[config.mk]
export PLATFORM = asap7
export DESIGN_NAME = clock_seg_scan_flat
export DESIGN_NICKNAME = d
export VERILOG_FILES = /design/src/rtl/clock_seg_scan_if.sv /design/src/rtl/clock_seg_scan.sv /design/src/flat_wrapper.sv
export SDC_FILE = /design/constraint.sdc
export NUM_CORES = 1
export LEC_CHECK = 0
export ABC_AREA = 1
export ABC_CLOCK_PERIOD_IN_PS = 520
export BUFFER_PORTS_ARGS = -buffer_cell BUFx2_ASAP7_75t_R
export CORE_MARGIN = 2
export CORE_UTILIZATION = 60
export CORNER = TC
export DETAILED_ROUTE_END_ITERATION = 8
export PLACE_DENSITY = 0.81
export REMOVE_ABC_BUFFERS = 1
export SETUP_SLACK_MARGIN = 2.0
export SLEW_MARGIN = 10
export SYNTH_ARGS = -nofsm -noshare
export SYNTH_HDL_FRONTEND = slang
export SYNTH_SLANG_ARGS = --single-unit
[constraint.sdc]
# times in ps, capacitances in fF
create_clock -name clk -period 520 [get_ports clk]
set_input_delay 78 -clock clk [delete_from_list [all_inputs] [get_ports clk]]
set_output_delay 78 -clock clk [all_outputs]
set_load 0.5 [all_outputs]
[src/rtl/clock_seg_scan_if.sv]
`default_nettype none
// ============================================================================
//  Module      : clock_seg_scan_if
//  Description : Digit/blink inputs and segment/digit drive outputs of the
//                multiplexed six-digit seven-segment clock display driver.
//  Revision    : 1.0 - initial release
// ============================================================================
interface clock_seg_scan_if;
  logic       i_upd;
  logic [3:0] i_sec_lo;
  logic [3:0] i_sec_hi;
  logic [3:0] i_min_lo;
  logic [3:0] i_min_hi;
  logic [3:0] i_hr_lo;
  logic [3:0] i_hr_hi;
  logic [1:0] i_blink_sel;
  logic [7:0] o_seg;
  logic [5:0] o_dig;

  // Time source side: drives digits, observes the display drive
  modport master (
    output i_upd, i_sec_lo, i_sec_hi, i_min_lo, i_min_hi, i_hr_lo, i_hr_hi,
    output i_blink_sel,
    input  o_seg, o_dig
  );

  // Display driver side
  modport slave (
    input  i_upd, i_sec_lo, i_sec_hi, i_min_lo, i_min_hi, i_hr_lo, i_hr_hi,
    input  i_blink_sel,
    output o_seg, o_dig
  );
endinterface
`default_nettype wire

[src/rtl/clock_seg_scan.sv]
`default_nettype none
// ============================================================================
//  Module      : clock_seg_scan
//  Description : Multiplexed 6-digit seven-segment driver. Frame-consistent
//                snapshot of BCD time digits, anti-ghost blanking at the
//                start of each digit slot, blink of the selected field pair
//                and blinking separator points. Active-low outputs.
//  Revision    : 1.0 - initial release
// ============================================================================
module clock_seg_scan #(
  parameter int SCAN_DIV  = 50000,
  parameter int BLANK_CYC = 500,
  parameter int BLINK_DIV = 250
) (
  input  wire logic         clk,
  input  wire logic         rst,   // asynchronous, active-low
  clock_seg_scan_if.slave   bus
);

  localparam int PW = (SCAN_DIV  > 1) ? $clog2(SCAN_DIV)  : 1;
  localparam int BW = (BLINK_DIV > 1) ? $clog2(BLINK_DIV) : 1;

  localparam logic [PW-1:0] c_pre_last   = PW'(SCAN_DIV - 1);
  localparam logic [PW-1:0] c_blank      = PW'(BLANK_CYC);
  localparam logic [BW-1:0] c_blink_last = BW'(BLINK_DIV - 1);

  logic [PW-1:0] r_pre;
  logic [2:0]    r_idx;
  logic [BW-1:0] r_blink_cnt;
  logic          r_phase;
  logic [23:0]   r_pend;      // {hr_hi,hr_lo,min_hi,min_lo,sec_hi,sec_lo}
  logic          r_pend_vld;
  logic [23:0]   r_disp;
  logic [7:0]    r_seg;
  logic [5:0]    r_dig;

  logic          w_slot_tick;
  logic          w_frame_end;
  logic [23:0]   w_in;
  logic [3:0]    w_cur;
  logic          w_blanked;
  logic          w_blink_off;
  logic          w_dp_on;
  logic [7:0]    w_seg_nxt;
  logic [5:0]    w_dig_nxt;

  assign w_slot_tick = (r_pre == c_pre_last);
  assign w_frame_end = w_slot_tick && (r_idx == 3'd5);
  assign w_in        = {bus.i_hr_hi, bus.i_hr_lo, bus.i_min_hi,
                        bus.i_min_lo, bus.i_sec_hi, bus.i_sec_lo};

  // BCD to active-low {g..a}; non-BCD codes show a dash
  function automatic logic [6:0] f_decode(input logic [3:0] v);
    case (v)
      4'd0:    f_decode = 7'h40;
      4'd1:    f_decode = 7'h79;
      4'd2:    f_decode = 7'h24;
      4'd3:    f_decode = 7'h30;
      4'd4:    f_decode = 7'h19;
      4'd5:    f_decode = 7'h12;
      4'd6:    f_decode = 7'h02;
      4'd7:    f_decode = 7'h78;
      4'd8:    f_decode = 7'h00;
      4'd9:    f_decode = 7'h10;
      default: f_decode = 7'h3F;
    endcase
  endfunction

  // Slot prescaler and digit index; idx wrap marks the frame boundary
  always_ff @(posedge clk or negedge rst) begin
    if (!rst) begin
      r_pre <= '0;
      r_idx <= 3'd0;
    end else if (w_slot_tick) begin
      r_pre <= '0;
      r_idx <= (r_idx == 3'd5) ? 3'd0 : r_idx + 3'd1;
    end else begin
      r_pre <= r_pre + PW'(1);
    end
  end

  // Blink phase toggles every BLINK_DIV slot ticks
  always_ff @(posedge clk or negedge rst) begin
    if (!rst) begin
      r_blink_cnt <= '0;
      r_phase     <= 1'b0;
    end else if (w_slot_tick) begin
      if (r_blink_cnt == c_blink_last) begin
        r_blink_cnt <= '0;
        r_phase     <= ~r_phase;
      end else begin
        r_blink_cnt <= r_blink_cnt + BW'(1);
      end
    end
  end

  // Snapshot: updates park in pending and only reach the display at a frame
  // boundary, so a frame never mixes old and new digits
  always_ff @(posedge clk or negedge rst) begin
    if (!rst) begin
      r_pend     <= '0;
      r_pend_vld <= 1'b0;
      r_disp     <= '0;
    end else if (w_frame_end) begin
      if (bus.i_upd)       r_disp <= w_in;
      else if (r_pend_vld) r_disp <= r_pend;
      r_pend_vld <= 1'b0;
    end else if (bus.i_upd) begin
      r_pend     <= w_in;
      r_pend_vld <= 1'b1;
    end
  end

  // Select the displayed digit for the current slot
  always_comb begin
    w_cur = r_disp[3:0];
    case (r_idx)
      3'd1:    w_cur = r_disp[7:4];
      3'd2:    w_cur = r_disp[11:8];
      3'd3:    w_cur = r_disp[15:12];
      3'd4:    w_cur = r_disp[19:16];
      3'd5:    w_cur = r_disp[23:20];
      default: w_cur = r_disp[3:0];
    endcase
  end

  // Next segment/digit drive from the current scan state
  always_comb begin
    w_blanked   = (r_pre < c_blank);
    w_blink_off = r_phase && (bus.i_blink_sel != 2'd0) &&
                  (r_idx[2:1] == (bus.i_blink_sel - 2'd1));
    w_dp_on     = !r_phase && ((r_idx == 3'd2) || (r_idx == 3'd4));
    w_seg_nxt   = {~w_dp_on, f_decode(w_cur)};
    w_dig_nxt   = 6'h3F;
    if (!w_blanked && !w_blink_off)
      w_dig_nxt = ~(6'b000001 << r_idx);
  end

  // Registered display drive; all off while in reset
  always_ff @(posedge clk or negedge rst) begin
    if (!rst) begin
      r_seg <= 8'hFF;
      r_dig <= 6'h3F;
    end else begin
      r_seg <= w_seg_nxt;
      r_dig <= w_dig_nxt;
    end
  end

  assign bus.o_seg = r_seg;
  assign bus.o_dig = r_dig;

endmodule
`default_nettype wire

[src/flat_wrapper.sv]
// flat-port wrapper written by rule: the top's interface ports become plain ports
module clock_seg_scan_flat 
#(
  parameter int SCAN_DIV  = 50000,
  parameter int BLANK_CYC = 500,
  parameter int BLINK_DIV = 250
)
  (clk, rst, bus_i_upd, bus_i_sec_lo, bus_i_sec_hi, bus_i_min_lo, bus_i_min_hi, bus_i_hr_lo, bus_i_hr_hi, bus_i_blink_sel, bus_o_seg, bus_o_dig);
  clock_seg_scan_if bus_i ();
  input  wire logic clk;
  input  wire logic rst;
  input wire logic [$bits(bus_i.i_upd)-1:0] bus_i_upd;
  input wire logic [$bits(bus_i.i_sec_lo)-1:0] bus_i_sec_lo;
  input wire logic [$bits(bus_i.i_sec_hi)-1:0] bus_i_sec_hi;
  input wire logic [$bits(bus_i.i_min_lo)-1:0] bus_i_min_lo;
  input wire logic [$bits(bus_i.i_min_hi)-1:0] bus_i_min_hi;
  input wire logic [$bits(bus_i.i_hr_lo)-1:0] bus_i_hr_lo;
  input wire logic [$bits(bus_i.i_hr_hi)-1:0] bus_i_hr_hi;
  input wire logic [$bits(bus_i.i_blink_sel)-1:0] bus_i_blink_sel;
  output wire logic [$bits(bus_i.o_seg)-1:0] bus_o_seg;
  output wire logic [$bits(bus_i.o_dig)-1:0] bus_o_dig;
  assign bus_i.i_upd = bus_i_upd;
  assign bus_i.i_sec_lo = bus_i_sec_lo;
  assign bus_i.i_sec_hi = bus_i_sec_hi;
  assign bus_i.i_min_lo = bus_i_min_lo;
  assign bus_i.i_min_hi = bus_i_min_hi;
  assign bus_i.i_hr_lo = bus_i_hr_lo;
  assign bus_i.i_hr_hi = bus_i_hr_hi;
  assign bus_i.i_blink_sel = bus_i_blink_sel;
  assign bus_o_seg = bus_i.o_seg;
  assign bus_o_dig = bus_i.o_dig;
  clock_seg_scan #(.SCAN_DIV(SCAN_DIV), .BLANK_CYC(BLANK_CYC), .BLINK_DIV(BLINK_DIV)) u_core (.clk(clk), .rst(rst), .bus(bus_i));
endmodule
* Word-level counts from Yosys, hierarchy flattened *
Memory sizes are Yosys's and may differ from the RTL's. A register that Yosys moved wholly into a read port is not among the register bits.
Index checks and enable logic that the tools add are counted.
Widths: inputs -> output; s select.

operators by class
  add/subtract/negate cells = 4
  $mul = 0
  div/mod/pow operators = 0
  magnitude comparators = 1
  eq/ne operators = 8
  shift-type cells = 1
  mux-type cells = 9
  bitwise operators = 4
  reductions and logical operators = 16

operators with widths
  operator               number
  $mux 24                2
  $pmux 4 s5             1
  $add 16x1->16 const B  1
  $eq 16x16->1 const B   1
  $lt 16x9->1 const B    1
  $mux 16                1
  $add 8x1->8 const B    1
  $eq 8x8->1 const B     1
  $mux 8                 1
  $eq 3x2->1 const B     2
  $eq 3x3->1 const B     2
  $mux 6                 1
  $not 6->6              1
  $reduce_and 2->1       3
  $reduce_bool 2->1      3
  $shl 1x3->6 const A    1
  $logic_and 1x1->1      5
  $logic_not 1->1        4
  $add 3x1->3 const B    1
  $eq 3x1->1 const B     1
  $mux 3                 1
  $not 1->1              3
  $eq 2x2->1             1
  $mux 1                 2
  2 further kinds        2

word-level totals
  register bits after elaboration = 91
  latch bits = 0
  RAM bits = 0
  bits in read-only memories = 112
  word-level logic and storage cells = 53
  memories = 1

memories
  name              depth  width  read ports  clocked after Yosys merged registers in  write ports  RTL line              RTL
  (name not given)  16     7      1           1                                        0            clock_seg_scan.sv:54  case (v)

* Longest topological paths before layout *
Gate-level depths: netlist of the first run.

  word-level depth = 6
  gate-level depth with buffers = 11
  gate-level depth less buffers = 10

* Least setup slack after synthesis of the first run *
Ideal clock, no wire load.

  kind = reg2reg
  start point = reg u_core.r_pre[0]
  end point = reg u_core.r_pend[10]
  setup time = 22.7 ps
  arrival time = 283.4 ps
  data required time = 497.3 ps
  slack = 213.9 ps
  cell stages (with the launch flop) = 11
  buffers on the path = 2
  period minus slack after synthesis = 306.1 ps
  path through = DFFASRHQNx1 > NOR2x2 > NAND2x2 > NOR2x2 > NAND2x2 > NOR2x2 > NAND2x2 > NAND2x2 > BUFx6f > BUFx12f > OAI21x1

on the way
  longest elaborated chain between the ends = 4

RTL lines
  what                               RTL line               RTL
  start: declaration                 clock_seg_scan.sv:27   logic [PW-1:0] r_pre;
  start signal: assignment           clock_seg_scan.sv:78   r_pre <= r_pre + PW'(1);
  $eq 16x16->1                       clock_seg_scan.sv:47   assign w_slot_tick = (r_pre == c_pre_last);
  $logic_and 1x1->1                  clock_seg_scan.sv:48   assign w_frame_end = w_slot_tick && (r_idx == 3'd5);
  $not 1->1 (no source line)         n/a
  $reduce_and 2->1 (no source line)  n/a
  end signal: assignment             clock_seg_scan.sv:109  r_pend <= w_in;
  end: declaration                   clock_seg_scan.sv:31   logic [23:0] r_pend;

Every way passes these cells.
A chain may end at the register's enable or synchronous reset.

* Worst setup path in the final report of the first run *
  start point = reg u_core.r_pre[0]
  end point = reg u_core.r_disp[6]

on the way
  longest elaborated chain between the ends = 3

RTL lines
  what                               RTL line               RTL
  $eq 16x16->1                       clock_seg_scan.sv:47
  $logic_and 1x1->1                  clock_seg_scan.sv:48
  $reduce_and 2->1 (no source line)  n/a
  end signal: assignment             clock_seg_scan.sv:105  if (bus.i_upd) r_disp <= w_in;
  end signal: assignment             clock_seg_scan.sv:106  else if (r_pend_vld) r_disp <= r_pend;
  end: declaration                   clock_seg_scan.sv:33   logic [23:0] r_disp;

Every way passes these cells.

==> results of run 1 <==
==> per-stage QoR <==
stage / instance area, µm² / setup slack, ps
floorplan: 80.66 / 49.74
global placement: 86.79 / 145.0
detailed placement: 86.79 / 139.0
CTS: 88.47 / 133.7
global route: 88.47 / 114.6
finish: 88.47 / 125.8
==> Yosys cell counts <==
cell	n	area, µm²
INVx2_ASAP7_75t_R	3	0.1750
OR2x2_ASAP7_75t_R	4	0.3499
TIEHIx1_ASAP7_75t_R	1	0.04374
OR3x1_ASAP7_75t_R	7	0.6124
AND5x1_ASAP7_75t_R	1	0.1166
AO22x1_ASAP7_75t_R	1	0.1312
OA211x2_ASAP7_75t_R	1	0.1166
OA21x2_ASAP7_75t_R	4	0.4082
NOR3x1_ASAP7_75t_R	11	1.764
NOR2x2_ASAP7_75t_R	4	0.5832
AOI21x1_ASAP7_75t_R	10	1.166
AND2x2_ASAP7_75t_R	6	0.5249
XNOR2x2_ASAP7_75t_R	2	0.3208
AOI22x1_ASAP7_75t_R	2	0.2916
DFFASRHQNx1_ASAP7_75t_R	91	34.50
NAND2x1_ASAP7_75t_R	61	5.336
AND4x1_ASAP7_75t_R	5	0.5103
NOR2x1_ASAP7_75t_R	67	5.861
INVx1_ASAP7_75t_R	118	5.161
AND3x1_ASAP7_75t_R	11	0.9623
BUFx4f_ASAP7_75t_R	1	0.1166
OR4x1_ASAP7_75t_R	2	0.2041
NAND3x1_ASAP7_75t_R	13	2.085
NAND2x2_ASAP7_75t_R	6	0.8748
BUFx3_ASAP7_75t_R	6	0.5249
BUFx2_ASAP7_75t_R	10	0.7290
OR5x1_ASAP7_75t_R	1	0.1166
BUFx12f_ASAP7_75t_R	2	0.5249
OAI21x1_ASAP7_75t_R	80	9.331
OA22x2_ASAP7_75t_R	1	0.1458
BUFx6f_ASAP7_75t_R	2	0.2916
XOR2x2_ASAP7_75t_R	15	2.406
AO21x1_ASAP7_75t_R	30	2.624
==> worst max-delay path, delay by kind of cell, from the launching register on <==
kind | cells | cell delay, ps
flip-flops | 1 | 77
AO/OA/AOI/OAI | 1 | 20
AND/OR/NAND/NOR | 7 | 217
buffers and inverters | 1 | 52
==> flip-flops by register name, indices dropped and copies added (netlist names) <==
name and flops:
u_core.bus.o_dig 6, u_core.bus.o_seg 8, u_core.r_blink_cnt 8, u_core.r_disp 24, u_core.r_idx 3, u_core.r_pend 24, u_core.r_pend_vld 1, u_core.r_phase 1
u_core.r_pre 16
==> where the power goes <==
group          internal (mW)  switching [mW]  leakage (nW)
Combinational         0.0192          0.0367          41.4
Clock                 0.0551          0.0648          2.03
Sequential             0.153         0.00412          15.0
==> cell families after synthesis <==
| logic type | count (synthesis) | share of synthesized area (%) |
|---|---|---|
| AO/OA/AOI/OAI | 129 | 18.02 |
| AND/OR/NAND/NOR | 199 | 25.22 |
| buffers and inverters | 142 | 9.534 |
| XOR/XNOR | 17 | 3.455 |
| flip-flops | 91 | 43.72 |
| other | 1 | 0.05543 |
==> layout make-up <==
cell class / count / area, µm²
fill: 664 / 37.66
multi-input combinational: 345 / 36.84
sequential: 91 / 34.50
inverter: 121 / 5.336
tie: 91 / 3.980
timing repair buffer: 49 / 3.747
tap: 82 / 2.391
clock buffer: 14 / 1.589
clock inverter: 1 / 0.08748
==> metal layers <==
metal	routed length, µm	GRT usage, %	vias to the layer above
M7	0	0	-
M6	0	0	0
M5	56	2.921	0
M4	85	1.691	36
M3	621	12.50	217
M2	471	14.74	2741
M1	-	-	1959
==> worst max-delay path by stage <==
stage | end | slack, ps
2_1_floorplan | u_core.r_pend[0]$_DFFE_PN0P_ | 50
3_3_place_gp | u_core.r_disp[6]$_DFFE_PN0P_ | 145
3_5_place_dp | u_core.r_disp[6]$_DFFE_PN0P_ | 139
4_1_cts | u_core.r_disp[14]$_DFFE_PN0P_ | 134
5_1_grt | u_core.r_disp[18]$_DFFE_PN0P_ | 115
6_report | u_core.r_disp[6]$_DFFE_PN0P_ | 126
==> Flow_metrics.wiki, run 1 <==
{| class="wikitable"
! Metric !! Value
|-
| Buffer levels on the longest clock path || 2
|-
| Final setup skew || 4.128 ps
|-
| Worst min-delay path class || in -> reg
|-
| Overall global routing resource usage || 6.481%
|-
| Clock buffer count from CTS || 9
|-
| Tightest Pin Transition || about 230 ps
|-
| Total congestion overflow after global routing || 0
|-
| Time the worst path needs with I/O delays and setup || slightly below 400 ps
|-
| Final number of max-transition violations || 0
|-
| Critical path type || reg -> reg
|-
| Row Count || 41
|-
| Final core utilization || 70.14%
|-
| Cell leakage power || approximately 58 nW
|-
| Source-to-sink clock delay at the later pin of the worst-skew pair || around 65 ps
|-
| Slack of the worst reg-to-reg path || 126 ps
|-
| Netlist Area Pre-Place || 78.91 µm²
|-
| Clock Pin Slew Worst Setup and Hold Paths || 26 ps
|-
| Maximum fanout along the worst path || 26
|-
| Placed Cells incl. Taps || 779
|-
| Yosys warning total || 2
|-
| Total of max-cap violations || 0
|-
| First-iteration detailed-routing DRC count || 81
|-
| Slowest cell on crit path || OR2x2_ASAP7_75t_R
|-
| Hold buffer count at cts || 0
|-
| CP peak stage delay || about 80 ps
|-
| Boundary pin count || 43
|-
| Pre-antenna DRT Iters || 3
|-
| Most frequent cells in the layout || INVx1_ASAP7_75t_R, DFFASRHQNx1_ASAP7_75t_R, TIEHIx1_ASAP7_75t_R
|-
| Total number of vias || just under 5k
|-
| Most common library cell in the layout ignoring fill and taps || INVx1_ASAP7_75t_R
|-
| HPWL after detailed placement || around 940 µm
|-
| PnR Total Power || 0.3335 mW
|-
| Global-route wire length before repair || ~2100 µm
|-
| Ant diodes || 0
|-
| Clock tree from TritonCTS || built
|-
| Critical path startpoint || u_core.r_pre[0]$_DFF_PN0_
|-
| Min Hold Slack || a little under 30 ps
|-
| Area added between synthesis and finish || 12.12%
|-
| Min-Delay Startpoint || bus_i_min_hi[3]
|-
| Number of endpoints failing setup at the final stage || 0
|-
| Mean instance size in the synthesized netlist || 0.1363 µm²
|-
| End point of the worst hold path || u_core.r_pend[15]$_DFFE_PN0P_
|-
| Status || completed
|-
| Synth unique cells || 33
|-
| Initial Util || 62.56%
|-
| Final routed DRC violation total || 0
|-
| Number of antenna-violating nets in the routed design || 0
|-
| Clk sink count || 91
|-
| # Post-CTS Setup Buffers || 0
|-
| Instance count of the mapped netlist || 579
|-
| Seq cells post-synth || 91
|-
| Die outline width || ~15 µm
|-
| Total die area || 239.2 µm²
|-
| TNS Setup || 0 ps
|-
| Final Hold Viols || 0
|-
| Area of the core || 126.1 µm²
|-
| Arrival time at the worst endpoint || roughly 450 ps
|-
| Register area share after synthesis || 43.72%
|-
| Relative slew margins || about 28%
|-
| Routability congestion estimate from global placement || about 0.58
|-
| Worst voltage drop across the vdd grid || 1.777 mV
|-
| Vertical die dimension || 15.47 µm
|-
| Number of global-route vias before repair || 4568
|-
| Depth of the worst hold-timing path || 3
|-
| Crit Reg-Reg Endpoint || u_core.r_disp[6]$_DFFE_PN0P_
|-
| Ordered list of cells on the worst path || NOR2x2, NAND2x2, NOR2x2, NAND2x2, NOR2x2, NAND2x2, BUFx3, OR2x2, OAI21x1
|-
| Largest net degree at the start of global routing || 67
|-
| Critical Path Sink Type || register
|-
| R2R cell count || 9
|-
| Resize count post-CTS || 0
|-
| Fraction of layout cells with a size suffix above 1 || 15.45%
|-
| Via count normalized by instance count || 6.238
|-
| Final layout net count || 737
|-
| P per Cell Area || 3770 mW/mm²
|-
| Detail-routed net length per standard cell || 1.554 µm
|-
| H-tree lvl count || 3
|-
| Clock Tree Root || BUFx4_ASAP7_75t_R
|-
| RR Startpoint || u_core.r_pre[0]$_DFF_PN0_
|-
| Final cell count without fillers || between 700 and 800
|-
| Number of port buffers || 42
|-
| Critical Path Start Type || register
|-
| Unrepaired setup endpoints after global routing || false
|-
| Post-route clock period utilization || 75.80%
|-
| CP required || 577 ps
|-
| Maximum achievable frequency || 2537 MHz
|-
| Final WL || 1234 µm
|}
No activity file was read; power rests on OpenSTA's default activity.
==> run 2: changes to the inputs <==
ABC_CLOCK_PERIOD_IN_PS = 345   (was 520)
CORE_UTILIZATION = 55   (was 60)
PLACE_DENSITY = 0.78   (was 0.81)
clock period = 345 ps   (was 520 ps; I/O delays follow)
==> run 2 against run 1 <==
  * Sequential cell count did not move
  * Fmax up 20%
  * Non-clock buffer count up 34
  * Hold slack got worse by 26 ps
  * Highest routed layer unchanged
  * Cell count increased by 4.9%
  * Count of clock-buffer cells in the layout down 1
  * Register-to-register slack worse by 110 ps
  * Largest cell class unchanged
  * Critical path depth increased by 1
  * Sequential power up 50%
==> Flow_metrics.wiki, run 2 (synthesized netlist as in run 1, its figures left out) <==
{| class="wikitable"
! Metric !! Value
|-
| Most frequent cells in the layout || INVx1_ASAP7_75t_R, DFFASRHQNx1_ASAP7_75t_R, TIEHIx1_ASAP7_75t_R (unchanged)
|-
| Final Hold Viols || 0 (unchanged)
|-
| Die outline width || 15.98 µm (was 15.47 µm)
|-
| Initial Util || 57.21% (was 62.56%)
|-
| Clock tree from TritonCTS || built (unchanged)
|-
| Clock Tree Root || BUFx4_ASAP7_75t_R (unchanged)
|-
| Final core utilization || 66.30% (was 70.14%)
|-
| Largest regs || u_core.r_disp x24, u_core.r_pend x24, u_core.r_pre x16 (unchanged)
|-
| Maximum achievable frequency || 3034 MHz (was 2537 MHz)
|-
| Cell internal power dissipation || 0.3403 mW (was 0.2277 mW)
|-
| Slack of the worst reg-to-reg path || 15 ps (was 126 ps)
|-
| Final number of max-transition violations || 0 (unchanged)
|-
| First-iteration detailed-routing DRC count || 150 (was 81)
|-
| Clock buffer count from CTS || 9 (unchanged)
|-
| Ordered list of cells on the worst path || NOR2x2, NAND2x2, NOR2x2, NAND2x2, NOR2x2, NAND2x2, NAND2x2, BUFx10, NAND2x1, OAI21x1 (was NOR2x2, NAND2x2, NOR2x2, NAND2x2, NOR2x2, NAND2x2, BUFx3, OR2x2, OAI21x1)
|-
| Final routed DRC violation total || 0 (unchanged)
|-
| Flop pwr share || 46.8% (was 47.3%)
|-
| Ant diodes || 0 (unchanged)
|-
| Fraction of layout cells with a size suffix above 1 || 19.41% (was 15.45%)
|-
| CP most frequent cell || NAND2x2_ASAP7_75t_R
|-
| Pre-antenna DRT Iters || 3 (unchanged)
|-
| Status || completed (unchanged)
|-
| Unrepaired setup endpoints after global routing || false (unchanged)
|-
| Worst min-delay path class || in -> reg (unchanged)
|-
| Switching share of power || 32.93% (was 31.70%)
|-
| Final setup skew || 4.501 ps (was 4.128 ps)
|-
| Buffer levels on the longest clock path || 2 (unchanged)
|-
| Number of port buffers || 42 (unchanged)
|-
| Critical path startpoint || u_core.r_pre[0]$_DFF_PN0_ (unchanged)
|-
| R2R cell count || 10 (was 9)
|-
| Relative slew margins || 57.93% (was 27.95%)
|-
| Cell leakage power || 62.70 nW (was 58.38 nW)
|-
| Net Switching || 0.1671 mW (was 0.1057 mW)
|-
| Placed Cells incl. Taps || 793 (was 779)
|-
| Crit path buffers/inverters || 1 (unchanged)
|-
| Global-route wire length before repair || 2201 µm (was 2095 µm)
|-
| Critical path type || reg -> reg (unchanged)
|-
| Arrival time at the worst endpoint || 388 ps (was 451 ps)
|-
| Slowest cell on crit path || DFFASRHQNx1_ASAP7_75t_R (was OR2x2_ASAP7_75t_R)
|-
| Crit Reg-Reg Endpoint || u_core.r_pend[0]$_DFFE_PN0P_ (was u_core.r_disp[6]$_DFFE_PN0P_)
|-
| Part of the total power dissipated in the clock network || 35.6% (was 36.0%)
|-
| Final cell count without fillers || 833 (was 794)
|-
| Detail-routed net length per standard cell || 1.553 µm (was 1.554 µm)
|-
| Boundary pin count || 43 (unchanged)
|-
| Post-route clock period utilization || 95.54% (was 75.80%)
|-
| Via count normalized by instance count || 6.018 (was 6.238)
|-
| Final layout net count || 771 (was 737)
|-
| Area added between synthesis and finish || 15.89% (was 12.12%)
|-
| Final WL || 1294 µm (was 1234 µm)
|-
| Combinational Power Share || 17.6% (was 16.8%)
|-
| P per Cell Area || 5549 mW/mm² (was 3770 mW/mm²)
|-
| Total congestion overflow after global routing || 0 (unchanged)
|-
| Largest net degree at the start of global routing || 57 (was 67)
|-
| Depth of the worst hold-timing path || 3 (unchanged)
|-
| Number of global-route vias before repair || 4736 (was 4568)
|-
| Vertical die dimension || 15.98 µm (was 15.47 µm)
|-
| End point of the worst hold path || u_core.r_pend[10]$_DFFE_PN0P_ (was u_core.r_pend[15]$_DFFE_PN0P_)
|-
| Maximum fanout along the worst path || 40 (was 26)
|-
| Clock Pin Slew Worst Setup and Hold Paths || 26 ps (about the same)
|-
| Area of the core || 137.9 µm² (was 126.1 µm²)
|-
| Total number of vias || 5013 (was 4953)
|-
| Critical Path Sink Type || register (unchanged)
|-
| Most common library cell in the layout ignoring fill and taps || INVx1_ASAP7_75t_R (unchanged)
|-
| Routability congestion estimate from global placement || 0.5718 (was 0.5760)
|-
| RR Startpoint || u_core.r_pre[0]$_DFF_PN0_ (unchanged)
|-
| Source-to-sink clock delay at the later pin of the worst-skew pair || 66 ps (was 65 ps)
|-
| Total of max-cap violations || 0 (unchanged)
|-
| Number of antenna-violating nets in the routed design || 0 (unchanged)
|-
| CP peak stage delay || 75 ps (was 79 ps)
|-
| HPWL after detailed placement || 1015 µm (was 944.7 µm)
|-
| Total die area || 255.3 µm² (was 239.2 µm²)
|-
| Tightest Pin Transition || 134.6 ps (was 230.6 ps)
|-
| Overall global routing resource usage || 6.347% (was 6.481%)
|-
| Critical Path Start Type || register (unchanged)
|-
| Number of endpoints failing setup at the final stage || 0 (unchanged)
|-
| Worst voltage drop across the vdd grid || 2.655 mV (was 1.777 mV)
|-
| Filler Cell Count || 743 (was 664)
|-
| Time the worst path needs with I/O delays and setup || 329.6 ps (was 394.2 ps)
|-
| Min-Delay Startpoint || bus_i_min_lo[2] (was bus_i_min_hi[3])
|-
| Critical path's top delay family || simple AND/OR/NAND/NOR gates (unchanged)
|-
| Row Count || 43 (was 41)
|-
| CP required || 403 ps (was 577 ps)
|-
| H-tree lvl count || 3 (unchanged)
|-
| TNS Setup || 0 ps (unchanged)
|-
| Clk sink count || 91 (unchanged)
|}
==> run 2: changes by cell type in the layout (fill, tap and decap cells not counted) <==
| cell | change |
|---|---|
| BUFx6f_ASAP7_75t_R | +1 |
| BUFx3_ASAP7_75t_R | +12 |
| INVx5_ASAP7_75t_R | +1 |
| INVx3_ASAP7_75t_R | +1 |
| BUFx8_ASAP7_75t_R | -1 |
| BUFx10_ASAP7_75t_R | +1 |
| BUFx2_ASAP7_75t_R | +20 |
==> run 2: worst max path at each step <==
stage / cells past startpoint / end / slack [ps]
final: 10 / u_core.r_pend[0]$_DFFE_PN0P_ / 15
after global routing: 10 / u_core.r_pend[0]$_DFFE_PN0P_ / 9
after CTS: 10 / u_core.r_pend[0]$_DFFE_PN0P_ / 21
after detailed placement: 9 / u_core.r_pend[0]$_DFFE_PN0P_ / 27
after global placement: 9 / u_core.r_pend[18]$_DFFE_PN0P_ / 30
after floorplan: 7 / u_core.r_pend[0]$_DFFE_PN0P_ / -125
==> run 2: power by group through the flow <==
stage / Sequential [mW] / Clock [mW] / Combinational (mW)
after CTS: 0.238 / 0.185 / 0.0872
after detailed placement: 0.244 / 0 / 0.0859
after floorplan: 0.243 / 0 / 0.0611
after global placement: 0.244 / 0 / 0.0845
final: 0.237 / 0.181 / 0.0893
after global routing: 0.238 / 0.194 / 0.0956
==> run 2: area by class of cell <==
class                           instances  area, µm²  share of cell area (%)
Inverter                              121      5.336                   5.835
Tap cell                               86      2.508                   2.742
Timing Repair Buffer                   83      6.605                   7.223
Sequential cell                        91      34.50                   37.72
Multi-Input combinational cell        345      36.84                   40.29
Clock buffer                           13      1.414                   1.547
Clock inverter                          3     0.2624                  0.2870
Tie cell                               91      3.980                   4.353
==> run 2: worst register-to-register path: stages (launching register included) <==
cell	delay [ps]
DFFASRHQNx1_ASAP7_75t_R	75
NOR2x2_ASAP7_75t_R	22
NAND2x2_ASAP7_75t_R	18
NOR2x2_ASAP7_75t_R	20
NAND2x2_ASAP7_75t_R	22
NOR2x2_ASAP7_75t_R	20
NAND2x2_ASAP7_75t_R	28
NAND2x2_ASAP7_75t_R	17
BUFx10_ASAP7_75t_R	32
NAND2x1_ASAP7_75t_R	54
OAI21x1_ASAP7_75t_R	16
==> run 2: per-layer routing <==
metal,GRT usage [%],vias to the layer above,wire (µm),part of all wire (%)
M7,0,-,0,0
M6,0,0,0,0
M5,2.210,0,40,3.1
M4,1.569,28,97,7.5
M3,13.05,228,667,52
M2,14.03,2729,489,38
M1,-,2028,-,-
==> run 2: what timing repair did <==
item,in CTS,in global routing
setup endpoints to repair,0,3
hold buffers,6,14
endpoints found under the hold margin,18,14
setup buffers,0,4
resized for setup,0,0
==> run 2: metrics by stage <==
step	hold WS [ps]	worst slack [ps]	instance area [µm²]	power (mW)
final	3.550	15.39	91.45	0.5075
after global routing	0.3756	8.746	91.45	0.5275
after CTS	0.1738	20.69	90.08	0.5092
after detailed placement	56.85	26.92	87.96	0.3303
after global placement	55.59	30.38	87.96	0.3287
after floorplan	25.08	-125.3	80.66	0.3045
==> run 3: changes to the inputs <==
--- a/config.mk
+++ b/config.mk
@@ -12,4 +12,5 @@
 export CORE_UTILIZATION = 55
 export CORNER = TC
+export CTS_BUF_LIST = BUFx16f_ASAP7_75t_R
 export DETAILED_ROUTE_END_ITERATION = 8
 export PLACE_DENSITY = 0.78
==> constraint.sdc (replaced) <==
# times in ps, capacitances in fF
create_clock -name clk -period 345 [get_ports clk]
set_input_delay 0 -clock clk [delete_from_list [all_inputs] [get_ports clk]]
set_output_delay 0 -clock clk [all_outputs]
set_load 0.5 [all_outputs]
==> run 3 against run 2 <==
  * Sequential share of layout area down 1.4 points
  * Register-to-register slack hardly changed
  * Via count grew 4.9%
  * First-iteration DRC count fell by 17%
  * Power is 28% higher
  * Cell count is 3.1% higher
  * Largest power group is now clock
==> Flow_metrics.wiki, run 3 (synthesized netlist as in run 1, its figures left out) <==
{| class="wikitable"
! Metric !! Value
|-
| Status || completed (unchanged)
|-
| Most frequent cells in the layout || INVx1_ASAP7_75t_R, BUFx2_ASAP7_75t_R, DFFASRHQNx1_ASAP7_75t_R, TIEHIx1_ASAP7_75t_R, OAI21x1_ASAP7_75t_R (was INVx1_ASAP7_75t_R, DFFASRHQNx1_ASAP7_75t_R, TIEHIx1_ASAP7_75t_R)
|-
| Critical Path Start Type || register (unchanged)
|-
| Number of antenna-violating nets in the routed design || 0 (unchanged)
|-
| Clock Tree Root || BUFx16f_ASAP7_75t_R (was BUFx4_ASAP7_75t_R)
|-
| Clk sink count || 91 (unchanged)
|-
| Total congestion overflow after global routing || 0 (unchanged)
|-
| Final number of max-transition violations || 0 (unchanged)
|-
| Maximum fanout along the worst path || 7 (was 40)
|-
| Via count normalized by instance count || 6.120 (was 6.018)
|-
| Boundary pin count || 43 (unchanged)
|-
| Number of endpoints failing setup at the final stage || 0 (unchanged)
|-
| Post-route design area || 94.95 µm² (was 91.45 µm²)
|-
| Global-route wire length before repair || 2318 µm (was 2201 µm)
|-
| Critical Path Sink Type || register (unchanged)
|-
| Routability congestion estimate from global placement || 0.5859 (was 0.5718)
|-
| Most common library cell in the layout ignoring fill and taps || INVx1_ASAP7_75t_R (unchanged)
|-
| Largest net degree at the start of global routing || 35 (was 57)
|-
| Cell leakage power || 66.80 nW (was 62.70 nW)
|-
| Final core utilization || 68.84% (was 66.30%)
|-
| Fraction of layout cells with a size suffix above 1 || 21.99% (was 19.41%)
|-
| Source-to-sink clock delay at the later pin of the worst-skew pair || 49 ps (was 66 ps)
|-
| Overall global routing resource usage || 6.745% (was 6.347%)
|-
| Final setup skew || 4.764 ps (was 4.501 ps)
|-
| Placed Instance Area || 87.73 µm² (was 87.96 µm²)
|-
| Initial Util || 57.21% (unchanged)
|-
| Final layout net count || 797 (was 771)
|-
| Area of the core || 137.9 µm² (unchanged)
|-
| Filler Cell Count || 718 (was 743)
|-
| Setup slack after layout || 15.06 ps (was 15.39 ps)
|-
| HPWL after detailed placement || 1008 µm (was 1015 µm)
|-
| Final routed DRC violation total || 0 (unchanged)
|-
| Area added between synthesis and finish || 20.33% (was 15.89%)
|-
| Worst min-delay path class || in -> reg (unchanged)
|-
| Clock tree from TritonCTS || built (unchanged)
|-
| Clock Pin Slew Worst Setup and Hold Paths || 13 ps (was 26 ps)
|-
| Worst slack at placement || 9.263 ps (was 26.92 ps)
|-
| Die outline width || 15.98 µm (unchanged)
|-
| Final Hold Viols || 0 (unchanged)
|-
| # Post-CTS Setup Buffers || 0 (unchanged)
|-
| Maximum achievable frequency || 3031 MHz (was 3034 MHz)
|-
| Total die area || 255.3 µm² (unchanged)
|-
| Critical path type || reg -> reg (unchanged)
|-
| Total number of vias || 5257 (was 5013)
|-
| Arrival time at the worst endpoint || 359 ps (was 388 ps)
|-
| P per Cell Area || 6816 mW/mm² (was 5549 mW/mm²)
|-
| Ant diodes || 0 (unchanged)
|-
| Final WL || 1367 µm (was 1294 µm)
|-
| R2R cell count || 9 (was 10)
|-
| Depth of the worst hold-timing path || 5 (was 3)
|-
| Buffer levels on the longest clock path || 2 (unchanged)
|-
| Pre-antenna DRT Iters || 3 (unchanged)
|-
| CP required || 374 ps (was 403 ps)
|-
| Worst voltage drop across the vdd grid || 3.681 mV (was 2.655 mV)
|-
| First-iteration detailed-routing DRC count || 124 (was 150)
|-
| Detail-routed net length per standard cell || 1.591 µm (was 1.553 µm)
|-
| Post-route clock period utilization || 95.64% (was 95.54%)
|-
| Largest regs || u_core.r_disp x24, u_core.r_pend x24, u_core.r_pre x16 (unchanged)
|-
| Total of max-cap violations || 0 (unchanged)
|-
| Clock buffer count from CTS || 9 (unchanged)
|-
| Number of global-route vias before repair || 5026 (was 4736)
|-
| H-tree lvl count || 3 (unchanged)
|-
| Tightest Pin Transition || 152.8 ps (was 134.6 ps)
|-
| Register area || 34.50 µm² (unchanged)
|-
| Footprint of the multi-input gates || 36.93 µm² (was 36.84 µm²)
|-
| Unrepaired setup endpoints after global routing || false (unchanged)
|-
| Relative slew margins || 52.24% (was 57.93%)
|-
| Min Hold Slack || 5.087 ps (was 3.550 ps)
|-
| Number of port buffers || 42 (unchanged)
|-
| Row Count || 43 (unchanged)
|-
| Vertical die dimension || 15.98 µm (unchanged)
|-
| Time the worst path needs with I/O delays and setup || 329.9 ps (was 329.6 ps)
|}
[run 3: cell type report]
| cell class | instances | area share, % |
|---|---|---|
| Clock buffer | 9 | 3.041 |
| Clock inverter | 7 | 0.4760 |
| Inverter | 121 | 5.620 |
| Multi-Input combinational cell | 345 | 38.90 |
| Sequential cell | 91 | 36.33 |
| Tap cell | 86 | 2.641 |
| Tie cell | 91 | 4.192 |
| Timing Repair Buffer | 109 | 8.799 |
[run 3: per-stage QoR]
step | cells | total power [mW] | TNS, ps
2_1_floorplan | 648 | 0.3045 | -4331
4_1_cts | 859 | 0.6510 | 0
3_3_place_gp | 791 | 0.3288 | 0
6_report | 859 | 0.6472 | 0
5_1_grt | 859 | 0.6683 | 0
3_5_place_dp | 791 | 0.3304 | 0
[run 3: what timing repair did]
action,in CTS,in global routing
hold endpoints to repair,79,0
setup endpoints to repair,0,43
resized for setup,0,2
hold buffers,52,0
[run 3: critical path: stages, from the launching register on]
cell,delay (ps)
DFFASRHQNx1_ASAP7_75t_R,91
INVx1_ASAP7_75t_R,34
NAND2x1_ASAP7_75t_R,38
AOI21x1_ASAP7_75t_R,21
NOR2x1_ASAP7_75t_R,19
INVx1_ASAP7_75t_R,13
NOR2x1_ASAP7_75t_R,25
NAND2x1_ASAP7_75t_R,24
NAND2x1_ASAP7_75t_R,17
XNOR2x2_ASAP7_75t_R,26
[run 3: power by group]
part           internal [mW]  switching (mW)  total (mW)
clock                  0.185           0.126       0.311
sequential             0.234         0.00640       0.240
combinational         0.0371          0.0587      0.0959
[run 3: routing by layer]
metal  up-vias  wire [µm]  GRT usage, %  part of all wire [%]
M5           0         49         2.599                   3.6
M4          39         97         1.690                   7.1
M2        2902        509         14.63                    37
M7           -          0             0                     0
M3         236        711         13.92                    52
M6           0          0             0                     0
M1        2080          -             -                     -
[run 3: worst paths after layout]
kind / slack [ps] / from / endpoint
worst max-delay path: 15 / u_core.r_idx[2]$_DFFE_PN0P_ / u_core.bus.o_seg[0]$_DFF_PN1_
worst min-delay path: 5 / bus_i_min_lo[1] / u_core.r_pend[9]$_DFFE_PN0P_
worst max register to register: 15 / u_core.r_idx[2]$_DFFE_PN0P_ / u_core.bus.o_seg[0]$_DFF_PN1_
worst min register to register: 56 / u_core.r_phase$_DFFE_PN0P_ / u_core.bus.o_seg[7]$_DFF_PN1_
max in group asynchronous: 230 / rst / u_core.r_disp[11]$_DFFE_PN0P_
min in group asynchronous: 11 / rst / u_core.bus.o_seg[2]$_DFF_PN1_
